--- config.mk ---
export PLATFORM = ihp-sg13g2
export DESIGN_NAME = video_pattern_gen
export DESIGN_NICKNAME = d
export VERILOG_FILES = /design/src/rtl/video_pattern_gen.sv
export SDC_FILE = /design/constraint.sdc
export NUM_CORES = 1
export LEC_CHECK = 0
export ABC_CLOCK_PERIOD_IN_PS = 1500
export BUFFER_PORTS_ARGS = -buffer_cell sg13g2_buf_4
export CORE_UTILIZATION = 30
export CTS_CLUSTER_SIZE = 4
export DETAILED_ROUTE_END_ITERATION = 6
export SYNTH_ARGS = -nofsm -noshare
export SYNTH_HDL_FRONTEND = slang
export SYNTH_SLANG_ARGS = --single-unit
export TNS_END_PERCENT = 5
--- constraint.sdc ---
create_clock -name clk -period 1.5 [get_ports clk]
set_input_delay 0 -clock clk [delete_from_list [all_inputs] [get_ports clk]]
set_output_delay 0 -clock clk [all_outputs]
set_load 0.02 [all_outputs]
--- src/rtl/video_pattern_gen.sv ---
// video_pattern_gen: pixel source behind video_timing. Rebuilds the active-area
// x/y position from the timing strobes and paints one of four 24-bit test
// patterns. The sync, DE and colour outputs share a fixed two-clock latency.
module video_pattern_gen #(
  parameter int H_ACTIVE    = 1280,
  parameter int V_ACTIVE    = 720,
  parameter int BAR_W       = 160,
  parameter int CHECK_SHIFT = 5,
  parameter int XW          = 11,
  parameter int YW          = 10
) (
  input  logic        clk,
  input  logic        reset,
  input  logic        hsync_in,
  input  logic        vsync_in,
  input  logic        visible_in,
  input  logic [1:0]  mode,
  output logic        hsync_out,
  output logic        vsync_out,
  output logic        de_out,
  output logic [23:0] rgb
);

  localparam int             BCW      = (BAR_W > 1) ? $clog2(BAR_W) : 1;
  localparam logic [BCW-1:0] BAR_LAST = BCW'(BAR_W - 1);
  localparam logic [XW-1:0]  X_LAST   = XW'(H_ACTIVE - 1);
  localparam logic [YW-1:0]  Y_LAST   = YW'(V_ACTIVE - 1);

  function automatic logic [XW-1:0] sat_inc_x(input logic [XW-1:0] v);
    return (&v) ? v : v + 1'b1;
  endfunction

  function automatic logic [YW-1:0] sat_inc_y(input logic [YW-1:0] v);
    return (&v) ? v : v + 1'b1;
  endfunction

  function automatic logic [23:0] bar_colour(input logic [2:0] idx);
    logic [23:0] c;
    case (idx)
      3'd0:    c = 24'hFFFFFF;
      3'd1:    c = 24'hFFFF00;
      3'd2:    c = 24'h00FFFF;
      3'd3:    c = 24'h00FF00;
      3'd4:    c = 24'hFF00FF;
      3'd5:    c = 24'hFF0000;
      3'd6:    c = 24'h0000FF;
      default: c = 24'h000000;
    endcase
    return c;
  endfunction

  // Stage 1 state: captured strobes, position and per-frame attributes
  logic           hsync_p1_q, hsync_p1_d;
  logic           vsync_p1_q, vsync_p1_d;
  logic           vld_p1_q, vld_p1_d;
  logic [XW-1:0]  x_p1_q, x_p1_d;
  logic [YW-1:0]  y_p1_q, y_p1_d;
  logic [BCW-1:0] bar_cnt_p1_q, bar_cnt_p1_d;
  logic [2:0]     bar_idx_p1_q, bar_idx_p1_d;
  logic [7:0]     frame_cnt_q, frame_cnt_d;
  logic [1:0]     mode_q, mode_d;
  logic           synced_q, synced_d;

  // Stage 2 state: registered outputs
  logic           hsync_p2_q, hsync_p2_d;
  logic           vsync_p2_q, vsync_p2_d;
  logic           vld_p2_q, vld_p2_d;
  logic [23:0]    rgb_p2_q, rgb_p2_d;

  logic           vs_rise;
  logic           vis_fall;
  logic           in_line;

  // Stage 1: edge detection, x/y counters, bar tracking and frame-start updates
  always_comb begin
    vs_rise      = vsync_in & ~vsync_p1_q;
    vis_fall     = vld_p1_q & ~visible_in;
    // A pixel continues the current line only if the previous cycle was active too
    in_line      = visible_in & vld_p1_q;

    hsync_p1_d   = hsync_in;
    vsync_p1_d   = vsync_in;
    vld_p1_d     = visible_in;

    x_p1_d       = '0;
    bar_cnt_p1_d = '0;
    bar_idx_p1_d = 3'd0;
    if (in_line) begin
      x_p1_d = sat_inc_x(x_p1_q);
      if (bar_cnt_p1_q == BAR_LAST) begin
        bar_cnt_p1_d = '0;
        bar_idx_p1_d = (bar_idx_p1_q == 3'd7) ? 3'd7 : bar_idx_p1_q + 3'd1;
      end else begin
        bar_cnt_p1_d = bar_cnt_p1_q + 1'b1;
        bar_idx_p1_d = bar_idx_p1_q;
      end
    end

    // Frame-start clear takes priority over an end-of-line increment
    y_p1_d = y_p1_q;
    if (vs_rise) begin
      y_p1_d = '0;
    end else if (vis_fall) begin
      y_p1_d = sat_inc_y(y_p1_q);
    end

    // The first frame after reset is frame 0, so counting starts once synced
    frame_cnt_d = (vs_rise && synced_q) ? frame_cnt_q + 8'd1 : frame_cnt_q;
    mode_d      = vs_rise ? mode : mode_q;
    synced_d    = synced_q | vs_rise;
  end

  // Stage 1 registers
  always_ff @(posedge clk or posedge reset) begin
    if (reset) begin
      hsync_p1_q   <= 1'b0;
      vsync_p1_q   <= 1'b0;
      vld_p1_q     <= 1'b0;
      x_p1_q       <= '0;
      y_p1_q       <= '0;
      bar_cnt_p1_q <= '0;
      bar_idx_p1_q <= 3'd0;
      frame_cnt_q  <= 8'd0;
      mode_q       <= 2'd0;
      synced_q     <= 1'b0;
    end else begin
      hsync_p1_q   <= hsync_p1_d;
      vsync_p1_q   <= vsync_p1_d;
      vld_p1_q     <= vld_p1_d;
      x_p1_q       <= x_p1_d;
      y_p1_q       <= y_p1_d;
      bar_cnt_p1_q <= bar_cnt_p1_d;
      bar_idx_p1_q <= bar_idx_p1_d;
      frame_cnt_q  <= frame_cnt_d;
      mode_q       <= mode_d;
      synced_q     <= synced_d;
    end
  end

  // Stage 2: pattern colour select, blanked outside active video or before sync
  always_comb begin
    logic [23:0] colour;
    colour = 24'h000000;
    case (mode_q)
      2'd0: colour = bar_colour(bar_idx_p1_q);
      2'd1: colour = (x_p1_q[CHECK_SHIFT] ^ y_p1_q[CHECK_SHIFT]) ? 24'h000000 : 24'hFFFFFF;
      2'd2: colour = {x_p1_q[7:0], y_p1_q[7:0], frame_cnt_q};
      default: begin
        if (x_p1_q == '0 || x_p1_q == X_LAST || y_p1_q == '0 || y_p1_q == Y_LAST) begin
          colour = 24'hFFFFFF;
        end else if (x_p1_q[5:0] == 6'd0 || y_p1_q[5:0] == 6'd0) begin
          colour = 24'h808080;
        end else begin
          colour = 24'h000040;
        end
      end
    endcase

    hsync_p2_d = hsync_p1_q;
    vsync_p2_d = vsync_p1_q;
    vld_p2_d   = vld_p1_q;
    rgb_p2_d   = (synced_q && vld_p1_q) ? colour : 24'h000000;
  end

  // Stage 2 registers drive the pins directly
  always_ff @(posedge clk or posedge reset) begin
    if (reset) begin
      hsync_p2_q <= 1'b0;
      vsync_p2_q <= 1'b0;
      vld_p2_q   <= 1'b0;
      rgb_p2_q   <= 24'h000000;
    end else begin
      hsync_p2_q <= hsync_p2_d;
      vsync_p2_q <= vsync_p2_d;
      vld_p2_q   <= vld_p2_d;
      rgb_p2_q   <= rgb_p2_d;
    end
  end

  assign hsync_out = hsync_p2_q;
  assign vsync_out = vsync_p2_q;
  assign de_out    = vld_p2_q;
  assign rgb       = rgb_p2_q;

endmodule
==> results of run 1 <==
## area by class of cell
type | count | area (µm²)
clock buffers | 17 | 749
clock inverters | 7 | 38.1
fillers | 1146 | 11700
inverters | 12 | 65.3
multi-input cells | 209 | 2080
flip-flops and latches | 73 | 3580
repair buffers | 66 | 775
## registers in the layout (all words and copies together), names as in the netlist, 2 cells and up
| signal | count |
|---|---|
| frame_cnt_q | 8 |
| bar_idx_p1_q | 3 |
| rgb | 24 |
| x_p1_q | 11 |
| bar_cnt_p1_q | 8 |
| mode_q | 2 |
| y_p1_q | 10 |
## kinds of logic after synthesis
kind of cell / count (synthesis) / share of synthesized area (%)
multiplexers: 1 / 0.311
AND/OR/NAND/NOR: 136 / 21.4
AO/OA/AOI/OAI: 45 / 7.18
flip-flops: 73 / 61.2
buffers and inverters: 27 / 3.17
XOR/XNOR: 27 / 6.71
## synth_stat cells
library cell and number:
sg13g2_mux2_1 1, sg13g2_nor3_1 15, sg13g2_buf_1 9, sg13g2_xor2_1 7, sg13g2_and3_1 3, sg13g2_a21oi_1 32, sg13g2_or3_1 3, sg13g2_or2_1 1
sg13g2_nor4_1 5, sg13g2_a22oi_1 1, sg13g2_nor2b_1 8, sg13g2_nand2_1 34, sg13g2_o21ai_1 10, sg13g2_nand3b_1 2, sg13g2_nand3_1 13, sg13g2_a21o_1 1
sg13g2_inv_1 12, sg13g2_dfrbpq_1 73, sg13g2_and4_1 12, sg13g2_nand2b_1 1, sg13g2_nand2_2 1, sg13g2_buf_2 6, sg13g2_and2_1 2, sg13g2_nor3_2 1
sg13g2_a221oi_1 1, sg13g2_xnor2_1 20, sg13g2_nand4_1 4, sg13g2_nor2_1 30, sg13g2_nor4_2 1
## routing by layer
layer   part of all wire (%)  vias to the layer above  global-route usage [%]
Metal5                     0                        -                       0
Metal4                   1.3                        0                       0
Metal3                    41                       32                    6.42
Metal2                    58                     1060                    12.0
Metal1                     -                     1263                       -
## power by group
part / total, mW / internal [mW] / switching (mW)
clock: 2.26 / 1.61 / 0.654
combinational: 0.493 / 0.233 / 0.260
sequential: 3.00 / 2.91 / 0.0973
## cells in the final DEF, fill, tap and decap left out, types with 2 or more instances in the layout
cell,count
sg13g2_nor4_1,5
sg13g2_dfrbpq_1,73
sg13g2_nor2b_1,8
sg13g2_and4_1,12
sg13g2_buf_1,26
sg13g2_o21ai_1,10
sg13g2_nor3_1,15
sg13g2_nand4_1,4
sg13g2_and2_1,2
sg13g2_xnor2_1,20
sg13g2_or3_1,3
sg13g2_buf_16,16
sg13g2_inv_1,19
sg13g2_buf_4,33
sg13g2_nand2_1,34
sg13g2_nand3_1,13
sg13g2_a21oi_1,32
sg13g2_dlygate4sd3_1,6
sg13g2_nor2_1,30
sg13g2_nand3b_1,2
sg13g2_xor2_1,7
sg13g2_and3_1,3
## timing repair
action                                 CTS  global route
setup buffers                            0             0
hold buffers                             6             0
endpoints found under the hold margin   10             0
## worst max path at each step
stage	startpoint	to	depth (start not counted)
3_5_place_dp	y_p1_q[0]$_DFFE_PP0P_	y_p1_q[8]$_DFFE_PP0P_	5
6_report	y_p1_q[0]$_DFFE_PP0P_	y_p1_q[8]$_DFFE_PP0P_	5
4_1_cts	y_p1_q[0]$_DFFE_PP0P_	y_p1_q[8]$_DFFE_PP0P_	5
5_1_grt	y_p1_q[0]$_DFFE_PP0P_	y_p1_q[8]$_DFFE_PP0P_	5
3_3_place_gp	y_p1_q[0]$_DFFE_PP0P_	y_p1_q[8]$_DFFE_PP0P_	5
2_1_floorplan	reset	bar_cnt_p1_q[0]$_DFF_PP0_	1
## through the flow
stage	power (mW)	setup slack [ns]	instances	cell area (µm²)
final	5.76	0.197	384	7280
after global placement	3.50	0.270	354	6400
after CTS	5.81	0.199	384	7280
after global routing	5.94	0.0780	384	7280
after floorplan	3.29	0.0210	309	5840
after detailed placement	3.52	0.214	354	6400
==> key figures, run 1 <==
Clock network
  – Skew-Pair Late Insertion Delay: 0.29 ns
  – Root buf cell: sg13g2_buf_8
  – CTS Buffer Depth: 2
  – Number of buffers added by the clock tree synthesis step: 17
  – Post-cts resize count: 0
  – TritonCTS clock tree: built
  – Clock H-tree levels: 4
  – TritonCTS sink count: 73
  – Register clock-pin slew on the reported worst setup and hold paths: roughly 0.030 ns

Critical path
  – Max FO, Critical Path: 6
  – Startpoint of the worst register-to-register path: y_p1_q[0]$_DFFE_PP0P_
  – Endpoint of the worst register-to-register path: y_p1_q[8]$_DFFE_PP0P_
  – Critical path capture point type: register
  – Buf/Inv on CP: 0
  – Worst-case reg-to-reg path depth: 5
  – Largest stage delay on the critical path: between 0.3 and 0.4 ns
  – Slowest-stage cell, CP: sg13g2_nand4_1
  – Arrival time of data at the critical path endpoint: about 1.5 ns
  – Flop2flop setup slack: around 0.20 ns
  – Kind of critical path: register to register
  – WP data required: 1.66 ns
  – Crit-path cells: nand4_1 > nor4_2 > nand3_1 > xor2_1 > nor2_1
  – Kind of start point of the critical path: register
  – Delay-heaviest family, CP: simple AND/OR/NAND/NOR gates

Route
  – Length of routed wiring on Metal2: approximately 5.5 mm
  – Per-cell via count in the routed design: 6.13
  – Routed wire length: around 9.6 mm
  – Number of violations reported at the end of detailed-routing iteration 0: 117
  – Average routed wire per standard cell: 24.9 µm
  – Metal4 routed wirelength: approximately 120 µm
  – Number of antenna-violating nets in the routed design: 0
  – Remaining routing DRC violations: 0
  – Length of routed Metal3 wiring: between 3 and 4 mm
  – Number of detailed-routing iterations run before antenna repair: 4
  – Via total after detailed routing: around 2.4k

Run
  – Number of max-cap violations: 0

Floorplan
  – I/O pin total: 34
  – Floorplan core area: about 0.019 mm²
  – Die width: ~170 µm
  – Initial cell density of the core: between 30% and 40%
  – Row Count: 36
  – Full die area: between 0.03 and 0.04 mm²
  – Tap cells: 0
  – Overall die height: 175 µm

STA
  – Fmax: approximately 770 MHz
  – Endpoints failing hold: 0
  – Crit share post-route: between 80% and 90%
  – Max-fanout violation count: 1
  – TNS Setup: 0 ns
  – Max_slew headroom: a little under nine tenths
  – Clock Skews: 0.00946 ns
  – Worst Hold Margin: about 0.17 ns
  – Worst Tran Pin Value: roughly 0.36 ns
  – Setup repair after global routing missed its margin: no
  – Minimum clock period after layout: ~1.3 ns
  – Final setup violation count: 0
  – Fin. max-slew vios: 0

Layout
  – Final Core Density: approximately two fifths
  – Fraction of final layout cells with drive strength greater than 1: 14.1%
  – Post-synthesis to final-layout area growth: 24.7%
  – Fin nets: 386
  – Antenna cells: 0

Placed design
  – Placer's final routability congestion estimate: ~0.46
  – DP Wirelength: approximately 7 mm
  – # port buffers: 33

Synthesis
  – Biggest area contributors in the synthesized netlist: sg13g2_dfrbpq_1 (61%), sg13g2_a21oi_1 (5.0%), sg13g2_xnor2_1 (5.0%)
  – Syn avg cell area: approximately 19 µm²
  – Yosys top cell by area: sg13g2_dfrbpq_1
  – Mapped Nets: between 300 and 400
  – Register bit count reported by yosys: 73
  – Unique cell type count in the Yosys netlist: 29
  – Cells after synthesis: 309
  – Area share of the largest cell type after synthesis: between 60% and 70%
  – Post-synthesis cell area: just under 0.006 mm²
  – Number of warnings reported in the yosys synthesis log: 1
  – Share of synthesized area occupied by flip-flops and latches: 61.2%

Power and ir drop
  – Leakage dissipation: around 780 nW
  – Cell Pwr Density: around 800 mW/mm²
  – Maximum VDD drop: ~9.1 mV

GRT
  – Number of antenna violations at the first check in global routing: 0
  – Global-route wire length before repair: approximately 15 mm
  – Overflow left after global routing: 0
  – Pin count of the biggest net entering global routing: 17
  – GRT Resource Usage Total: 4.45%
  – Via count of the first global-routing pass: roughly 2.4k

Worst hold path
  – Worst hold path stage count: 2
  – Tightest Hold Check Type: input pin to register
  – Endpoint with the worst hold slack: hsync_p1_q$_DFF_PP0_
  – Launch instance of the worst min-delay path: hsync_in

Outcome
  – Failing checks: fanout limit
  – Status: finished, violations left
Power figures use the tool's default switching activity.
==> run 2: changes to the inputs <==
- BUFFER_PORTS_ARGS: -buffer_cell sg13g2_buf_4 -> default
- DONT_BUFFER_PORTS: default -> 1
==> key figures, run 2 (same netlist as run 1, synthesis figures left out) <==
STA
  – Endpoints failing hold: 0
  – TNS Setup: 0 ns
  – Minimum clock period after layout: ~1.3 ns
  – Setup repair after global routing missed its margin: no
  – Final setup violation count: 0
  – Max-fanout violation count: 1
  – Crit share post-route: between 80% and 90%
  – Clock Skews: roughly 0.006 ns
  – Worst Tran Pin Value: just over 0.3 ns
  – Max_slew headroom: between 80% and 90%
  – Fmax: 786 MHz
  – Fin. max-slew vios: 0

Clock network
  – Root buf cell: sg13g2_buf_8
  – Skew-Pair Late Insertion Delay: between 0.2 and 0.3 ns
  – Post-CTS Setup Repair Bufs: 0
  – TritonCTS sink count: 73
  – Clock H-tree levels: 4
  – Register clock-pin slew on the reported worst setup and hold paths: roughly 0.03 ns
  – Post-cts resize count: 0
  – Hold buffer count at cts: 6
  – CTS Buffer Depth: 2
  – TritonCTS clock tree: built
  – Number of buffers added by the clock tree synthesis step: 17

GRT
  – Pin count of the biggest net entering global routing: 17
  – Via count of the first global-routing pass: roughly 2.3k
  – Overflow left after global routing: 0
  – Number of antenna violations at the first check in global routing: 0
  – GRT Resource Usage Total: around 4.3%
  – Global-route wire length before repair: about 15 mm

Critical path
  – Kind of critical path: register to register
  – Arrival time of data at the critical path endpoint: 1.44 ns
  – Largest stage delay on the critical path: 0.32 ns
  – Endpoint of the worst register-to-register path: y_p1_q[8]$_DFFE_PP0P_
  – Crit-path cells: nand4_1 > nor4_2 > nand3_1 > xor2_1 > nor2_1
  – Critical path capture point type: register
  – Worst-case reg-to-reg path depth: 5
  – Max FO, Critical Path: 6
  – WP data required: 1.67 ns
  – Buf/Inv on CP: 0
  – Slowest-stage cell, CP: sg13g2_nand4_1
  – Startpoint of the worst register-to-register path: y_p1_q[0]$_DFFE_PP0P_
  – Delay-heaviest family, CP: simple AND/OR/NAND/NOR gates
  – Flop2flop setup slack: approximately 0.23 ns
  – Kind of start point of the critical path: register

Layout
  – Antenna cells: 0
  – Number of fill cells in the layout: around 1.2k
  – Most frequent cells in the layout: sg13g2_dfrbpq_1 (73), sg13g2_nand2_1 (34), sg13g2_a21oi_1 (32), sg13g2_nor2_1 (30), sg13g2_buf_1 (25)
  – Commonest non-fill, non-tap cell in the layout: sg13g2_dfrbpq_1
  – Final standard cell count with taps included and fillers excluded: 350
  – Post-synthesis to final-layout area growth: 16.4%
  – Largest register FFs: 24
  – Fraction of final layout cells with drive strength greater than 1: 6.00%
  – Fin nets: roughly 350

Floorplan
  – I/O pin total: 34
  – Full die area: 0.0305 mm²
  – Initial cell density of the core: a little under a third
  – Die width: ~170 µm
  – Overall die height: approximately 170 µm
  – Tap cells: 0
  – Row Count: 36
  – Floorplan core area: 0.0189 mm²

Power and ir drop
  – Cell Pwr Density: 825 mW/mm²
  – Maximum VDD drop: just under 7 mV
  – Leakage dissipation: about 800 nW
  – Total power of the final layout: around 5.6 mW

Route
  – Number of violations reported at the end of detailed-routing iteration 0: 99
  – Per-cell via count in the routed design: around 6.5
  – Routed wire length: ~9.2 mm
  – Via total after detailed routing: around 2.3k
  – Remaining routing DRC violations: 0
  – Average routed wire per standard cell: 26.3 µm
  – Number of detailed-routing iterations run before antenna repair: 4
  – Number of antenna-violating nets in the routed design: 0

Worst hold path
  – Tightest Hold Check Type: input pin to register
  – Launch instance of the worst min-delay path: visible_in
  – Worst hold path stage count: 4
  – Endpoint with the worst hold slack: y_p1_q[4]$_DFFE_PP0P_

Placed design
  – Placer's final routability congestion estimate: ~0.46
  – DP Wirelength: 6.79 mm
  – Placed cells: between 300 and 400
  – # port buffers: 0

Run
  – Number of max-cap violations: 0

Outcome
  – Status: finished, violations left
  – Failing checks: fanout limit
[run 2: changes by cell type in the layout (fill, tap and decap cells not counted), sizes merged]
cell | previous run | this run
buf | 77 | 43
[run 2: cell type report]
type	instances	area, µm²	share of cell area [%]
Clock buffer	17	749	11.0
Clock inverter	7	38.1	0.561
Inverter	12	65.3	0.961
Multi-Input combinational cell	209	2080	30.6
Sequential cell	73	3580	52.6
Timing Repair Buffer	32	288	4.24
[run 2: worst reg2reg max path: stages (launching register included)]
cell	delay, ns
sg13g2_dfrbpq_1	0.24
sg13g2_nand4_1	0.32
sg13g2_nor4_2	0.28
sg13g2_nand3_1	0.14
sg13g2_xor2_1	0.12
sg13g2_nor2_1	0.06
[run 2: how the worst max path moves through the flow]
stage | cells past startpoint | end | slack [ns] | start
2_1_floorplan | 1 | bar_cnt_p1_q[0]$_DFF_PP0_ | 0.02 | reset
3_3_place_gp | 5 | rgb[13]$_DFF_PP0_ | 0.28 | x_p1_q[1]$_DFFE_PP0P_
3_5_place_dp | 5 | y_p1_q[8]$_DFFE_PP0P_ | 0.25 | y_p1_q[0]$_DFFE_PP0P_
4_1_cts | 5 | y_p1_q[8]$_DFFE_PP0P_ | 0.23 | y_p1_q[0]$_DFFE_PP0P_
5_1_grt | 5 | y_p1_q[8]$_DFFE_PP0P_ | 0.1 | y_p1_q[0]$_DFFE_PP0P_
6_report | 5 | y_p1_q[8]$_DFFE_PP0P_ | 0.23 | y_p1_q[0]$_DFFE_PP0P_
[run 2: power by group]
group	total, mW	switching [mW]	internal, mW
Clock	2.24	0.634	1.61
Sequential	3.08	0.173	2.91
Combinational	0.284	0.160	0.124
Total	5.61	0.967	4.64
[run 2: routing by layer]
metal	vias up	GRT usage, %	wire [µm]
Metal2	1017	11.1	5010
Metal4	0	0.0890	269
Metal1	1198	-	-
Metal3	53	6.70	3910
Metal5	-	0	0
[run 2: metrics by stage]
| step | util [%] | worst slack [ns] | area (µm²) | hold slack (ns) |
|---|---|---|---|---|
| floorplan | - | 0.0210 | 5840 | 0.0322 |
| global placement | 31.2 | 0.282 | 5910 | 0.0326 |
| detailed placement | 31.2 | 0.253 | 5910 | 0.0326 |
| CTS | 35.9 | 0.234 | 6800 | 0.0690 |
| global route | 35.9 | 0.0966 | 6800 | 0.0891 |
| finish | 35.9 | 0.228 | 6800 | 0.0811 |
==> run 3: changes to the inputs <==
- ABC_CLOCK_PERIOD_IN_PS: 1500 -> 1070
- clock period: 1.5 -> 1.07 ns (I/O delays scaled with it)
==> key figures, run 3 (same netlist as run 1, synthesis figures left out) <==
Outcome
  – Status: finished, violations left
  – Failing checks: fanout limit, setup timing

Clock network
  – Root buf cell: sg13g2_buf_8
  – Skew-Pair Late Insertion Delay: a little under 0.3 ns
  – Clock H-tree levels: 4
  – Register clock-pin slew on the reported worst setup and hold paths: ~0.03 ns
  – CTS Buffer Depth: 2
  – Number of buffers added by the clock tree synthesis step: 17
  – TritonCTS clock tree: built
  – TritonCTS sink count: 73

GRT
  – Via count of the first global-routing pass: 2,427
  – Global-route wire length before repair: 15.5 mm
  – GRT Resource Usage Total: 4.49%
  – Number of antenna violations at the first check in global routing: 0
  – Pin count of the biggest net entering global routing: 17
  – Overflow left after global routing: 0

Power and ir drop
  – Leakage dissipation: between 700 and 800 nW
  – Cell Pwr Density: roughly 1100 mW/mm²
  – Maximum VDD drop: between 10 and 15 mV

STA
  – Final setup violation count: 6
  – Setup ws final: -0.0173 ns
  – Minimum clock period after layout: around 1.1 ns
  – Worst Hold Margin: between 0.02 and 0.025 ns
  – Endpoints failing hold: 0
  – Worst Tran Pin Value: 0.227 ns
  – Clock Skews: 0.00316 ns
  – Fin. max-slew vios: 0
  – Max_slew headroom: between 90% and 100%
  – Fmax: between 900 and 1000 MHz
  – Max-fanout violation count: 1
  – Setup repair after global routing missed its margin: yes
  – Crit share post-route: 102%

Route
  – Number of antenna-violating nets in the routed design: 0
  – Number of violations reported at the end of detailed-routing iteration 0: 89
  – Metal4 routed wirelength: around 190 µm
  – Per-cell via count in the routed design: roughly 5.9
  – Routed wire length: slightly below 10 mm
  – Remaining routing DRC violations: 0
  – Length of routed Metal3 wiring: 3.94 mm
  – Number of detailed-routing iterations run before antenna repair: 4
  – Length of routed wiring on Metal2: 5.53 mm
  – Average routed wire per standard cell: approximately 24 µm
  – Via total after detailed routing: about 2.4k

Critical path
  – Max FO, Critical Path: 6
  – WP data required: 1.23 ns
  – Critical path capture point type: register
  – Kind of start point of the critical path: register
  – Kind of critical path: register to register
  – Arrival time of data at the critical path endpoint: 1.25 ns

Floorplan
  – Die width: 175 µm
  – Tap cells: 0
  – I/O pin total: 34
  – Row Count: 36
  – Floorplan core area: around 0.019 mm²
  – Initial cell density of the core: 30.8%
  – Overall die height: approximately 170 µm
  – Full die area: a little over 0.03 mm²

Layout
  – Fin nets: between 400 and 500
  – Number of fill cells in the layout: approximately 1.2k
  – Largest register FFs: 24
  – Commonest non-fill, non-tap cell in the layout: sg13g2_dfrbpq_1
  – Sequential Area: about 0.0036 mm²
  – Antenna cells: 0
  – Most frequent cells in the layout: sg13g2_dfrbpq_1 (64), sg13g2_buf_1 (61), sg13g2_nand2_1 (33), sg13g2_nor2_1 (30), sg13g2_a21oi_1 (30)
  – Fraction of final layout cells with drive strength greater than 1: between 10% and 20%
  – Total area of multi-input combinational cells: around 0.0022 mm²
  – Final standard cell count with taps included and fillers excluded: approximately 400
  – Post-synthesis to final-layout area growth: 26.0%

Placed design
  – Placed cells: approximately 370
  – # port buffers: 0
  – Post-Place Setup Slack: -0.0628 ns
  – Placer's final routability congestion estimate: between 0.4 and 0.5
  – DP Wirelength: around 7 mm

Worst hold path
  – Tightest Hold Check Type: input pin to register

Run
  – Number of max-cap violations: 0
-- run 3: cell types whose count changed in the layout (fill, tap and decap cells not counted), sizes merged --
cell / delta
buf: +52
-- run 3: stage by stage --
| stage | util, % | total power [mW] | cell area [µm²] | setup TNS, ns |
|---|---|---|---|---|
| after global placement | 33.2 | 4.79 | 6290 | -0.123 |
| after global routing | 38.9 | 8.20 | 7360 | -1.77 |
| after CTS | 38.2 | 8.00 | 7230 | -0.00316 |
| after detailed placement | 33.2 | 4.80 | 6290 | -0.948 |
| final | 38.9 | 7.96 | 7360 | -0.0577 |
| after floorplan | - | 4.61 | 5840 | -0.0503 |
-- run 3: worst paths after layout --
kind,slack (ns),endpoint,startpoint,cells after the start
max,-0.02,y_p1_q[1]$_DFFE_PP0P_,y_p1_q[3]$_DFFE_PP0P_,8
min,0.02,y_p1_q[9]$_DFFE_PP0P_,visible_in,4
max reg2reg,-0.02,y_p1_q[1]$_DFFE_PP0P_,y_p1_q[3]$_DFFE_PP0P_,8
min reg2reg,0.19,hsync_out$_DFF_PP0_,hsync_p1_q$_DFF_PP0_,0
max in group asynchronous,0.39,y_p1_q[2]$_DFFE_PP0P_,reset,4
min in group asynchronous,0.37,rgb[5]$_DFF_PP0_,reset,3
-- run 3: worst max-delay path, cell delays in order, from the launching register on --
cell             delay [ns]
sg13g2_dfrbpq_2        0.20
sg13g2_nand4_1         0.13
sg13g2_buf_2           0.13
sg13g2_buf_8           0.08
sg13g2_nor3_2          0.11
sg13g2_buf_8           0.11
sg13g2_nor3_2          0.03
sg13g2_xnor2_1         0.11
sg13g2_nor2_1          0.06
-- run 3: where the power goes --
| part | total [mW] | switching (mW) | internal (mW) |
|---|---|---|---|
| combinational | 0.520 | 0.279 | 0.241 |
| sequential | 4.30 | 0.214 | 4.08 |
| clock | 3.14 | 0.893 | 2.25 |
| total | 7.96 | 1.39 | 6.58 |
-- run 3: timing repair --
action,in CTS,in global routing
endpoints found under the hold margin,14,0
pin swaps,4,16
setup buffers,1,5
setup endpoints to repair,32,46
resized for setup,7,24
hold buffers,6,0
-- run 3: final cells by class --
class / count / area share (%)
flip-flops and latches: 73 / 48.8
inverters: 12 / 0.912
repair buffers: 84 / 10.1
multi-input cells: 209 / 29.5
clock inverters: 7 / 0.518
clock buffers: 17 / 10.2
-- run 3: metal layers --
layer,vias to the layer above,track usage (%),part of all wire (%)
Metal3,29,6.65,41
Metal5,-,0,0
Metal2,1049,11.9,57
Metal4,0,0,2.0
Metal1,1301,-,-
